===== src/rtl/mem_port_arbiter.sv =====
// Shares one fixed-latency single-port memory between the F-stage fetch port and the M-stage data port.
// Optional macro ARB_STARVE_GUARD_EN lets a waiting fetch win after STARVE_MAX back-to-back data grants.
module mem_port_arbiter #(
  parameter int AW         = 32,
  parameter int DW         = 32,
  parameter int MEM_LAT    = 2,
  parameter int STARVE_MAX = 4
) (
  input  logic          clk,
  input  logic          rst,
  input  logic          i_req,
  input  logic [AW-1:0] i_addr,
  output logic          i_ack,
  output logic [DW-1:0] i_rdata,
  input  logic          d_req,
  input  logic          d_we,
  input  logic [AW-1:0] d_addr,
  input  logic [DW-1:0] d_wdata,
  output logic          d_ack,
  output logic [DW-1:0] d_rdata,
  output logic          mem_en,
  output logic          mem_we,
  output logic [AW-1:0] mem_addr,
  output logic [DW-1:0] mem_wdata,
  input  logic [DW-1:0] mem_rdata,
  output logic          stall_f,
  output logic          stall_m
);

  typedef enum logic [1:0] {IDLE, BUSY_I, BUSY_D} arbStateT;

  localparam logic [3:0] CNT_INIT = 4'(MEM_LAT);

  if (MEM_LAT < 1 || MEM_LAT > 15 || STARVE_MAX < 1) begin : gBadParams
    $error("mem_port_arbiter: MEM_LAT must be 1..15 and STARVE_MAX at least 1");
  end

  arbStateT      state;
  logic [3:0]    cnt;
  logic [DW-1:0] iRdataReg;
  logic [DW-1:0] dRdataReg;
  logic          grantI;
  logic          grantD;

`ifdef ARB_STARVE_GUARD_EN
  localparam int SW = $clog2(STARVE_MAX + 1);

  logic [SW-1:0] starveCnt;
  logic          starveHit;

  assign starveHit = (starveCnt == SW'(STARVE_MAX));

  // Counts data grants that overtook a waiting fetch; any fetch grant or idle fetch port clears it.
  always_ff @(posedge clk or negedge rst) begin
    if (!rst) begin
      starveCnt <= '0;
    end else if (state == IDLE) begin
      if (grantI || !i_req) begin
        starveCnt <= '0;
      end else if (grantD) begin
        starveCnt <= starveCnt + 1'b1;
      end
    end
  end

  always_comb begin
    grantD = d_req && !(i_req && starveHit);
    grantI = i_req && !grantD;
  end
`else
  always_comb begin
    grantD = d_req;
    grantI = i_req && !d_req;
  end
`endif

  // The access is finished once the latency counter has run down to zero inside a BUSY state.
  assign i_ack = (state == BUSY_I) && (cnt == 4'd0);
  assign d_ack = (state == BUSY_D) && (cnt == 4'd0);

  assign i_rdata = i_ack ? mem_rdata : iRdataReg;
  assign d_rdata = (d_ack && !mem_we) ? mem_rdata : dRdataReg;

  assign stall_f = i_req && !i_ack;
  assign stall_m = d_req && !d_ack;

  always_ff @(posedge clk or negedge rst) begin
    if (!rst) begin
      state     <= IDLE;
      cnt       <= 4'd0;
      mem_en    <= 1'b0;
      mem_we    <= 1'b0;
      mem_addr  <= '0;
      mem_wdata <= '0;
      iRdataReg <= '0;
      dRdataReg <= '0;
    end else begin
      case (state)
        IDLE: begin
          if (grantD) begin
            state     <= BUSY_D;
            cnt       <= CNT_INIT;
            mem_en    <= 1'b1;
            mem_we    <= d_we;
            mem_addr  <= d_addr;
            mem_wdata <= d_wdata;
          end else if (grantI) begin
            state    <= BUSY_I;
            cnt      <= CNT_INIT;
            mem_en   <= 1'b1;
            mem_we   <= 1'b0;
            mem_addr <= i_addr;
          end
        end
        BUSY_I, BUSY_D: begin
          mem_en <= 1'b0;
          if (cnt == 4'd0) begin
            state <= IDLE;
            if (state == BUSY_I) begin
              iRdataReg <= mem_rdata;
            end else if (!mem_we) begin
              dRdataReg <= mem_rdata;
            end
          end else begin
            cnt <= cnt - 4'd1;
          end
        end
        default: begin
          state  <= IDLE;
          mem_en <= 1'b0;
        end
      endcase
    end
  end

endmodule


===== config.mk =====
export PLATFORM = ihp-sg13g2
export DESIGN_NAME = mem_port_arbiter
export DESIGN_NICKNAME = d
export VERILOG_FILES = /design/src/rtl/mem_port_arbiter.sv
export SDC_FILE = /design/constraint.sdc
export NUM_CORES = 1
export LEC_CHECK = 0
export ABC_AREA = 1
export BUFFER_PORTS_ARGS = -buffer_cell sg13g2_buf_2
export CELL_PAD_IN_SITES_DETAIL_PLACEMENT = 1
export CELL_PAD_IN_SITES_GLOBAL_PLACEMENT = 1
export CORE_ASPECT_RATIO = 0.6
export CORE_MARGIN = 22
export CORE_UTILIZATION = 38
export DETAILED_ROUTE_END_ITERATION = 6
export PLACE_DENSITY = 0.79
export RECOVER_POWER = 100
export SLEW_MARGIN = 20
export SYNTH_ARGS = -nofsm -noshare
export SYNTH_HDL_FRONTEND = slang
export SYNTH_SLANG_ARGS = --single-unit

===== constraint.sdc =====
create_clock -name clk -period 1 [get_ports clk]
set_input_delay 0.1 -clock clk [delete_from_list [all_inputs] [get_ports clk]]
set_output_delay 0.1 -clock clk [all_outputs]
set_load 0.1 [all_outputs]

; ---- Word-level counts from Yosys, hierarchy flattened
; Index checks and enable logic that the tools add are counted.
[word_totals]
reg_bits = 136
input_bits = 133
out_inout_bits = 134
word_cells = 54
[op_classes]
n_addsub = 1
n_eq_ne = 5
n_mux = 17
bitwise_logic = 2
n_reduce_logical = 21
[op_table]
columns = cell, n
row1 = 32-bit two-way mux, 4
row2 = 4-bit two-way mux, 3
row3 = 4-bit case mux with 2 select lines, 1
row4 = 1-bit logical AND, 6
row5 = 2-bit two-way mux, 3
row6 = 2-bit AND reduction, 3
row7 = 3-bit AND reduction, 2
row8 = 1-bit two-way mux, 5
row9 = 1-bit logical NOT, 4
row10 = 4-bit logical NOT, 1
row11 = "2-bit inequality test, second input constant", 2
row12 = 2-bit case mux with 2 select lines, 1
row13 = 4-bit AND reduction, 1
row14 = 2-bit nonzero test, 2
row15 = "4-bit by 1-bit subtractor with 4-bit output, second input constant", 1
row16 = "3-bit inequality test, second input constant", 1
row17 = "2-bit by 1-bit equality test with 1-bit output, second input constant", 1
row18 = "2-bit equality test, second input constant", 1
row19 = 2-bit logical NOT, 1
row20 = 1-bit inverter, 2
row21 = 2-bit OR reduction, 1

; ---- Longest topological paths before layout
; Gate-level depths: netlist (run 1).
[depth]
ltp_word = 5
ltp_mapped = 8
depth_no_buf = 8

; ---- Worst setup path after synthesis (run 1)
; Ideal clock, no wire load.
[synth_timing]
path_type = reg2reg
from = reg mem_we
to = reg dRdataReg[10]
setup_time_ns = 0.306
arrival_ns = 1.427
setup_slack_ns = -0.733
path_stages_with_launch = 7
path_buffers = 2
synth_period_minus_slack_ns = 1.733
cell_sequence = dfrbpq_1 > inv_1 > nand4_1 > buf_1 > buf_1 > nand2_1 > nand2_1
[synth_via]
elab_chain_len = 2
[synth_lines]
columns = element, line_no
row1 = start: declaration, 22  ; output logic mem_we,
row2 = start signal: assignment, 104  ; mem_we <= d_we;
row3 = 1-bit inverter (no source line), -
row4 = 4-bit AND reduction (no source line), -
row5 = end signal: assignment, 122  ; dRdataReg <= mem_rdata;
row6 = end: declaration, 41  ; logic [DW-1:0] dRdataReg;
; No other way between the ends.
; A chain may end at the register's enable or synchronous reset.

; ---- Final worst setup path (run 1)
[layout_timing]
from = reg cnt[1]
to = reg iRdataReg[20]
[layout_via]
elab_chain_len = 2
[layout_lines]
columns = element, line_no
row1 = start: declaration, 39  ; logic [3:0] cnt;
row2 = start signal: assignment, 125  ; cnt <= cnt - 4'd1;
row3 = 4-bit logical NOT, 117  ; if (cnt == 4'd0) begin
row4 = 3-bit AND reduction (no source line), -
row5 = end signal: assignment, 120  ; iRdataReg <= mem_rdata;
row6 = end: declaration, 40  ; logic [DW-1:0] iRdataReg;
; No other way between the ends.

==> results of run 1 <==
==> synth_stat cells <==
cell type / n
nand2_1: 141
dfrbpq_1: 136
o21ai_1: 100
inv_1: 41
nand3_1: 38
mux2_1: 32
nand2b_1: 32
buf_1: 18
buf_2: 9
buf_8: 8
nor2_1: 6
buf_4: 2
nor2_2: 2
a21o_1: 1
a21oi_1: 1
nand3b_1: 1
nand4_1: 1
nor2b_1: 1
nor3_1: 1
xnor2_1: 1
==> power by group through the flow <==
stage	logic [W]	registers [W]	clock network, W
floorplan	0.00885	0.0163	0
global placement	0.0233	0.0119	0
detailed placement	0.0236	0.0119	0
CTS	0.0250	0.0119	0.00694
global route	0.0287	0.0123	0.00741
finish	0.0280	0.0122	0.00715
==> layout make-up <==
cell class                 instances  area [µm²]  area share [%]
timing repair buffer             585        9705           44.35
sequential                       136        6670           30.48
multi-input combinational        358        3714           16.97
clock buffer                      51        1519           6.940
inverter                          41       230.4           1.053
clock inverter                     8       43.55          0.1990
==> cells in the final DEF (no fill, tap or decap), drive strengths merged <==
master	netlist	layout
nand2b	32	32
a21o	1	1
o21ai	100	100
nand2	141	141
a21oi	1	1
nand3b	1	1
dlygate4sd3	0	105
nor2b	1	1
inv	41	49
dfrbpq	136	136
mux2	32	32
nor3	1	1
nand3	38	38
nand4	1	1
nor2	8	8
xnor2	1	1
buf	37	531
==> what timing repair did <==
| action | CTS | global route |
|---|---|---|
| hold endpoints to repair | 83 | 1 |
| setup buffers | 109 | 67 |
| hold buffers | 104 | 1 |
| endpoints found under the setup margin | 172 | 197 |
| pin swaps | 15 | 46 |
| resized for setup | 45 | 129 |
==> worst reg2reg max path: stages (launching register included) <==
cell and delay [ps]:
dfrbpq_2 190, nor2_2 80, nand3_1 130, buf_4 120, nor2_2 100, buf_8 130, buf_2 110, nand2_2 50
o21ai_1 120, buf_2 140, buf_1 90, buf_1 100, buf_1 90, buf_1 90, buf_1 70, buf_1 70
==> path summary, 6_finish.rpt <==
check | to | start | cells after the start | slack (ps)
min in group asynchronous | mem_wdata[15]$_DFFE_PN0P_ | rst | 2 | 180
min | dRdataReg[8]$_DFFE_PN0P_ | mem_rdata[8] | 3 | 30
max | iRdataReg[20]$_DFFE_PN0P_ | cnt[1]$_DFFE_PN0P_ | 15 | -820
min reg2reg | mem_addr[31]$_DFFE_PN0P_ | mem_addr[31]$_DFFE_PN0P_ | 2 | 300
max in group asynchronous | mem_addr[25]$_DFFE_PN0P_ | rst | 3 | 310
max reg2reg | iRdataReg[20]$_DFFE_PN0P_ | cnt[1]$_DFFE_PN0P_ | 15 | -820
==> metrics by stage <==
| step | hold slack (ps) | setup WS (ps) |
|---|---|---|
| 6_report | 30.86 | -819.4 |
| 4_1_cts | 1.501 | -559.4 |
| 3_5_place_dp | 279.7 | -281.0 |
| 3_3_place_gp | 276.8 | -160.3 |
| 5_1_grt | 6.402 | -861.7 |
| 2_1_floorplan | 197.0 | -682.7 |
==> flip-flops by register name, indices dropped and copies added, names as in the netlist <==
signal	cells
cnt	4
dRdataReg	32
iRdataReg	32
mem_addr	32
mem_en	1
mem_wdata	32
mem_we	1
state	2
==> cells by family after synthesis <==
logic type,share of synthesized area (%)
buffers and inverters,6.159
AOI/OAI and AO/OA,8.760
DFF,62.82
and+or+nand+nor,16.65
xor gates and xnor gates,0.1369
muxes,5.475
==> metal layers <==
layer   vias up  share of wire, %  wire, µm
Metal5        -                 0         0
Metal3      384                36     19370
Metal4        0               7.5      4018
Metal1     3182                 -         -
Metal2     3876                56     29980
==> summary.md, run 1 <==
| Metric | Value |
|---|---|
| # placed instances | slightly above 900 |
| Tot GR Track Use | 13.11% |
| Cell taking the most area after synthesis | dfrbpq_1 |
| Vias per cell | 6.312 |
| Port Buffers | around 270 |
| Synth Instances | between 500 and 600 |
| Net Sw Frac | a little over two fifths |
| Num CTS Buffers | 49 |
| Final GP Congestion | roughly 0.61 |
| P&R area growth vs syn | 106.3% |
| Synthesized area per cell | around 19 µm² |
| Seq pwr share | around a quarter |
| Number of global-route vias before repair | 7280 |
| Fin cells | roughly 1200 |
| P_leak | around 520 nW |
| Vias | 7442 |
| # nets final | roughly 1300 |
| Post-Route WL | ~53000 µm |
| Initial Utilization | approximately two fifths |
| Share of layout cells above drive strength 1 | a little under half |
| Htree depth | 5 |
| Crit-path cells | nor2_2 -> nand3_1 -> buf_4 -> nor2_2 -> buf_8 -> buf_2 -> nand2_2 -> o21ai_1 -> buf_2 -> buf_1 -> buf_1 -> buf_1 -> buf_1 -> buf_1 -> buf_1 |
| CP most frequent cell | buf_1 |
| Gr busiest metal | Metal2 |
| Power Total | 0.04732 W |
| FP Rows | 34 |
| Die height | roughly 170 µm |
| Peak VDD IR | between 30 and 40 mV |
| First-pass GRT wire length | between 60000 and 70000 µm |
| Metal4 Use GR | less than 1% |
| Failing checks | fanout limit, setup timing |
| PwrDens | 2162 nW/µm² |
| RSZ-0062 raised after global routing | yes |
| Class of the worst hold path | input port to flop |
| Critical path data arrival time | slightly above 2000 ps |
| Metal2 Use GR | between 30% and 40% |
| Worst Setup Path Type | flop to flop |
| Clk sinks | 136 |
| Worst-Skew Late Latency | 380 ps |
| Crit start category | flop |
| Post-Route Setup TNS | -66610 ps |
| CP Capture Type | flop |
| Largest net degree at the start of global routing | 17 |
| Fin crit period | 1819 ps |
| Synth warn | 1 |
| Hold Fails Final Rpt | 0 |
| Chip width | between 200 and 300 µm |
| CP required | approximately 1300 ps |
| Die area | ~45000 µm² |
| Net Sw Power | about 0.02 W |
| Clock power share | around 15% |
| Max Transition Viols Final | 0 |
| Final setup vio count | roughly 160 |
| Core Footprint | ~28000 µm² |
| DR WL/cell | 45.27 µm |
| Critical Path Fanout Max | 8 |
| CP top delay family | buffers and inverters |
| Overflow after GRT | 0 |
| DRT Pass-1 Iters | 5 |
| Post-route cell area | 21880 µm² |
| Taps Inserted | 0 |
| Synth area leaders | dfrbpq_1 63%, nand2_1 9.6%, o21ai_1 8.6%, mux2_1 5.5%, nand3_1 3.3% |
| Synthesized cell area | 10610 µm² |
| Max-cap violations | 0 |
| Initial antenna violation count | 0 |
| Slew @ Worst Pin | 347.8 ps |
| Crit path largest cell delay | 190 ps |
| Rel. slew slack | 86.13% |
| Final WS setup | -819.4 ps |
| Detail Placement HPWL | between 20000 and 30000 µm |
| Clk buf depth | 3 |
| WP buf/inv | 10 |
| Placed cell area | around 17000 µm² |
| Combinational Power Share | 59.1% |
| Antenna diode count | 0 |
| Max Freq | about 0.55 GHz |
| Metal3 Track Usage GR | 17.84% |
| DRC viols | 0 |
| CTS root buffer | buf_8 |
| Syn nets | ~700 |
| Reg clk slew, reported paths | 30 ps |
| Post-synthesis sequential area ratio | 62.82% |
| Starting DRC count in detailed routing | about 530 |
| Fill count | 1444 |
| Seq cells post-synth | between 100 and 150 |
| Fin util | 79.00% |
| Synth top area share | 62.82% |
| Ports | 267 |
| Final ANT Viol Nets | 0 |
| Clock skew | 12.64 ps |
| CP max-delay cell | dfrbpq_2 |
| Netlist cell types | 20 |
| Max-fanout violation count | 1 |
| Internal power | ~0.027 W |
| Final period util | 181.9% |
| CTS tree | built |
| Status | finished with violations |
No activity file was read; power rests on OpenSTA's default activity.
==> inputs of run 2 (changes only) <==
Settings changed: SKIP_LAST_GASP set to 1.
==> run 2 against run 1 <==
Against the previous run:
- the run still ends with fanout limit, setup timing unresolved
- first-iteration DRC count up 5.1%
- register-to-register slack gained 70 ps
- combinational power barely moved
- wire length grew 2.1%
- via count increased by 0.90%
- non-clock buffer count decreased by 3
- final cell count fell by 0.25%
- clock power barely moved
- sequential share of layout area is 0.14 points higher
- clock skew decreased by 5.4 ps
- sequential power is essentially flat
- cell area decreased by 0.49%
- critical endpoint is now d_rdata[18]
==> summary.md, run 2 (synthesis gave the netlist of run 1 again) <==
| Metric | Value |
|---|---|
| Status | finished with violations |
| Failing checks | fanout limit, setup timing |
| Clock power share | 15.2% |
| Hold Fails Final Rpt | 0 |
| Final period util | 183.2% |
| Final setup vio count | 200 |
| Commonest cells after routing, fill and taps aside | 225 x buf_2, 133 x dfrbpq_1, 122 x buf_1, 114 x nand2_2, 106 x dlygate4sd3_1 |
| Tot GR Track Use | about an eighth |
| Net Sw Frac | between 40% and 50% |
| Internal power | 0.02710 W |
| Num CTS Buffers | 49 |
| Htree depth | 5 |
| Clk buf depth | 3 |
| P_leak | ~530 nW |
| Max Freq | approximately 0.55 GHz |
| # nets final | between 1000 and 1500 |
| Min-delay src | i_addr[1] |
| CP Capture Type | output pin |
| Max Transition Viols Final | 0 |
| Clock skew | approximately 7 ps |
| FP Rows | 34 |
| Critical path data arrival time | roughly 1700 ps |
| Pre-CTS setup slack | -281.0 ps |
| RSZ-0062 raised after global routing | yes |
| Clk sinks | 136 |
| Worst-Skew Late Latency | 370 ps |
| Die height | around 170 µm |
| Detail Placement HPWL | between 20000 and 30000 µm |
| Net Sw Power | approximately 0.02 W |
| Reg clk slew, reported paths | around 30 ps |
| First-pass GRT wire length | about 66000 µm |
| Rel. slew slack | a little over four fifths |
| Vias | 7509 |
| Overflow after GRT | 0 |
| Worst Setup Path Type | flop to output pin |
| R2r endpoint | iRdataReg[20]$_DFFE_PN0P_ |
| Final WS setup | -832.2 ps |
| Final ANT Viol Nets | 0 |
| Post-Route WL | 54490 µm |
| Critical Path Fanout Max | 5 |
| Antenna diode count | 0 |
| Crit path to | d_rdata[18] |
| Share of layout cells above drive strength 1 | 45.24% |
| Power Total | between 0.04 and 0.05 W |
| DRC viols | 0 |
| P&R area growth vs syn | 105.3% |
| PwrDens | 2172 nW/µm² |
| # placed instances | a little over 900 |
| Core Footprint | 27700 µm² |
| Class of the worst hold path | input port to flop |
| Initial Utilization | 38.29% |
| Crit start category | flop |
| Final GP Congestion | ~0.6 |
| Reg2Reg Launch Point | cnt[1]$_DFFE_PN0P_ |
| DRT Pass-1 Iters | 4 |
| Reg2Reg Depth | 15 |
| Reg area | ~6700 µm² |
| Starting DRC count in detailed routing | about 560 |
| Port Buffers | 266 |
| CTS root buffer | buf_8 |
| Vias per cell | roughly 6.4 |
| Worst hold slack | 28.99 ps |
| Ports | between 200 and 300 |
| R2R Setup Slk | -750 ps |
| Metal3 WL | between 15000 and 20000 µm |
| Metal4 wire length | ~3200 µm |
| Number of global-route vias before repair | around 7300 |
| Peak VDD IR | between 40 and 50 mV |
| Initial antenna violation count | 0 |
| Fin cells | approximately 1200 |
| Most common cell after layout, fill and taps aside | buf_2 |
| WL Metal2 | 31330 µm |
| Slew @ Worst Pin | 381.9 ps |
| Fin crit period | ~1800 ps |
| Fill count | approximately 1500 |
| DR WL/cell | ~46 µm |
| CTS tree | built |
| Setup crit start | cnt[1]$_DFFE_PN0P_ |
| Hold path depth | 4 |
| CP required | about 900 ps |
| Multi-input gate area | approximately 3700 µm² |
| Die area | 45030 µm² |
| Max-fanout violation count | 1 |
| Combinational Power Share | between 50% and 60% |
| Taps Inserted | 0 |
| Seq pwr share | 25.9% |
| Chip width | 259.7 µm |
| Largest net degree at the start of global routing | 17 |
| Max-cap violations | 0 |
[run 2: timing repair]
item | in CTS | in global routing
resized for setup | 41 | 119
hold buffers | 104 | 2
endpoints found under the setup margin | 172 | 197
endpoints found under the hold margin | 83 | 2
pin swaps | 15 | 46
setup buffers | 109 | 61
[run 2: per-layer routing]
layer   share of wire, %  vias to the layer above  global-route usage [%]
Metal5                 0                        -                       0
Metal4               5.9                        0                  0.5788
Metal3                37                      379                   17.90
Metal2                57                     3953                   36.63
Metal1                 -                     3177                       -
[run 2: critical path: stages (launching register included)]
cell	delay, ps
dfrbpq_2	190
nor2_2	80
nand3_1	150
buf_4	130
buf_1	80
nor2_2	110
buf_8	130
buf_2	90
buf_8	70
nand3_1	110
nand2_2	110
buf_16	110
[run 2: worst min-delay path by stage]
stage,to,slack (ps)
after floorplan,cnt[2]$_DFFE_PN0P_,200
after global placement,mem_addr[19]$_DFFE_PN0P_,280
after detailed placement,mem_addr[16]$_DFFE_PN0P_,280
after CTS,mem_addr[25]$_DFFE_PN0P_,2
after global routing,mem_addr[1]$_DFFE_PN0P_,10
final,mem_addr[1]$_DFFE_PN0P_,30
[run 2: through the flow]
step / utilization [%] / setup TNS, ps / instance area (µm²)
after detailed placement: 60.05 / -28090 / 16630
after global placement: 60.05 / -15730 / 16630
final: 78.61 / -77620 / 21770
after global routing: 78.61 / -89570 / 21770
after floorplan: - / -43330 / 10950
after CTS: 74.79 / -43460 / 20720
[run 2: final cells by class]
type                    instances  area share [%]
flip-flops and latches        136           30.62
inverters                      41           1.058
repair buffers                582           44.02
clock buffers                  51           6.974
multi-input cells             358           17.12
clock inverters                 8          0.2000
[run 2: power by group through the flow]
stage	Sequential [W]	Clock [W]	Combinational, W
2_1_floorplan	0.0163	0	0.00885
3_3_place_gp	0.0119	0	0.0233
5_1_grt	0.0124	0.00743	0.0286
6_report	0.0123	0.00718	0.0279
4_1_cts	0.0119	0.00694	0.0249
3_5_place_dp	0.0119	0	0.0236
==> inputs of run 3 (changes only) <==
Settings changed: SETUP_SLACK_MARGIN set to 0.05.
==> run 3 against run 2 <==
Against the previous run:
- the run still ends with fanout limit, setup timing unresolved
- register-to-register slack barely moved
- count of clock-buffer cells in the layout fell by 1
- first-iteration DRC count rose by 30%
- sequential power barely moved
- combinational power barely moved
- cell area rose by 0.51%
- critical path type is now flop to flop
- largest power group unchanged
- highest routed layer is now Metal5
==> summary.md, run 3 (synthesis gave the netlist of run 1 again) <==
| Metric | Value |
|---|---|
| Ports | ~270 |
| Worst hold slack | ~8.7 ps |
| Critical path data arrival time | approximately 2000 ps |
| CP required | ~1300 ps |
| Hold Fails Final Rpt | 0 |
| Detail Placement HPWL | about 27000 µm |
| Fin cells | 1174 |
| Clock skew | approximately 9.8 ps |
| Clk buf depth | 3 |
| Vias per cell | between 6 and 7 |
| Fin crit period | ~1700 ps |
| First-pass GRT wire length | about 68000 µm |
| Num CTS Buffers | 49 |
| Crit path largest cell delay | roughly 200 ps |
| Initial Utilization | 38.29% |
| Final ANT Viol Nets | 0 |
| Final period util | 174.5% |
| PwrDens | ~2200 nW/µm² |
| CTS root buffer | buf_8 |
| Die height | around 170 µm |
| Worst-Skew Late Latency | around 380 ps |
| CP top delay family | buffers and inverters |
| Worst Setup Path Type | flop to flop |
| Tot GR Track Use | 13.75% |
| Fill count | between 1000 and 1500 |
| Max Transition Viols Final | 0 |
| # nets final | 1300 |
| Min-delay src | mem_rdata[16] |
| Htree depth | 5 |
| Vias | just under 8000 |
| Slew @ Worst Pin | 377.8 ps |
| Max-cap violations | 0 |
| Final setup vio count | between 200 and 250 |
| Largest net degree at the start of global routing | 17 |
| DRT Pass-1 Iters | 5 |
| # placed instances | 933 |
| Setup crit start | cnt[1]$_DFFE_PN0P_ |
| WP buf/inv | 11 |
| Clk sinks | roughly 140 |
| Fin util | between 70 and 80% |
| Antenna diode count | 0 |
| Class of the worst hold path | input port to flop |
| Taps Inserted | 0 |
| Initial antenna violation count | 0 |
| Crit-path cells | nor2_2 -> nand3_1 -> nor2_2 -> buf_8 -> buf_16 -> buf_16 -> nand2_2 -> o21ai_1 -> buf_1 -> buf_1 -> buf_1 -> buf_1 -> buf_1 -> buf_1 -> buf_1 -> buf_1 |
| Crit start category | flop |
| FP Rows | 34 |
| Reg2Reg Launch Point | cnt[1]$_DFFE_PN0P_ |
| DRC viols | 0 |
| Peak VDD IR | about 45 mV |
| CP most frequent cell | buf_1 |
| Chip width | between 200 and 300 µm |
| Final WS setup | -745.5 ps |
| Overflow after GRT | 0 |
| Share of layout cells above drive strength 1 | 45.06% |
| Reg area | between 6000 and 7000 µm² |
| Max Freq | ~0.57 GHz |
| P&R area growth vs syn | 106.4% |
| Die area | 45030 µm² |
| DR WL/cell | 48.82 µm |
| CTS tree | built |
| Critical Path Fanout Max | 8 |
| Reg clk slew, reported paths | 30 ps |
| CP Capture Type | flop |
| CP max-delay cell | dfrbpq_2 |
| Port Buffers | about 270 |
| RSZ-0062 raised after global routing | yes |
| Number of global-route vias before repair | 7340 |
| Multi-input gate area | 3709 µm² |
| Commonest cells after routing, fill and taps aside | 219 x buf_2, 131 x dfrbpq_1, 121 x buf_1, 111 x buf_16 |
| Post-Route Setup TNS | -64900 ps |
| Post-Route WL | around 57000 µm |
| P_leak | around 520 nW |
| Starting DRC count in detailed routing | ~720 |
| Status | finished with violations |
| Most common cell after layout, fill and taps aside | buf_2 |
| Core Footprint | 27700 µm² |
| Rel. slew slack | between 80% and 90% |
| Final GP Congestion | approximately 0.61 |
| Max-fanout violation count | 1 |
| Failing checks | fanout limit, setup timing |
## run 3: changes by cell type in the layout (fill, tap and decap cells not counted), moves of 2 or more
cell,delta
buf_2,-6
buf_8,-11
dfrbpq_2,+2
nand2_2,-9
dfrbpq_1,-2
buf_16,+7
buf_4,+10
nand2_1,+9
## run 3: path summary, 6_finish.rpt
kind	endpoint	slack (ps)	cells after the start
max in group asynchronous	mem_addr[18]$_DFFE_PN0P_	-80	4
worst min-delay path	dRdataReg[16]$_DFFE_PN0P_	9	3
worst min register to register	mem_addr[23]$_DFFE_PN0P_	300	2
worst max register to register	iRdataReg[5]$_DFFE_PN0P_	-750	16
min in group asynchronous	mem_wdata[21]$_DFFE_PN0P_	450	2
worst max-delay path	iRdataReg[5]$_DFFE_PN0P_	-750	16
## run 3: metrics by stage
step	total power (W)	instance area, µm²	setup WS [ps]
after CTS	0.04369	20650	-549.1
after global routing	0.04885	21890	-805.6
after global placement	0.03513	16680	-169.9
after detailed placement	0.03555	16690	-246.7
final	0.04785	21890	-745.5
after floorplan	0.02513	10950	-682.7
## run 3: final cells by class
class / instances / area share [%]
multi-input combinational: 358 / 16.95
inverter: 41 / 1.061
sequential: 136 / 30.48
timing repair buffer: 581 / 44.40
clock buffer: 50 / 6.906
clock inverter: 8 / 0.1990
## run 3: worst reg2reg max path: stages, from the launching register on
cell      delay, ps
dfrbpq_2        200
nor2_2           80
nand3_1         140
nor2_2          120
buf_8           130
buf_16           90
buf_16           70
nand2_2          40
o21ai_1          90
buf_1           120
buf_1            70
buf_1            80
buf_1            80
buf_1            70
buf_1            80
buf_1            80
buf_1            70
## run 3: power breakdown
part | switching, W | internal [W] | total, W
Combinational | 0.0168 | 0.0114 | 0.0282
Clock | 0.00246 | 0.00478 | 0.00724
Sequential | 0.00127 | 0.0111 | 0.0124
## run 3: per-layer routing
layer   GRT usage, %  routed length [µm]
Metal2         38.24               31410
Metal4        0.5885                4607
Metal3         18.57               21270
Metal5             0                  36
## run 3: what timing repair did
item | CTS | global route
gates resized for setup | 51 | 136
setup endpoints to repair | 202 | 229
pin swaps | 20 | 46
setup buffers | 45 | 50
endpoints found under the hold margin | 92 | 4
hold buffers | 104 | 1
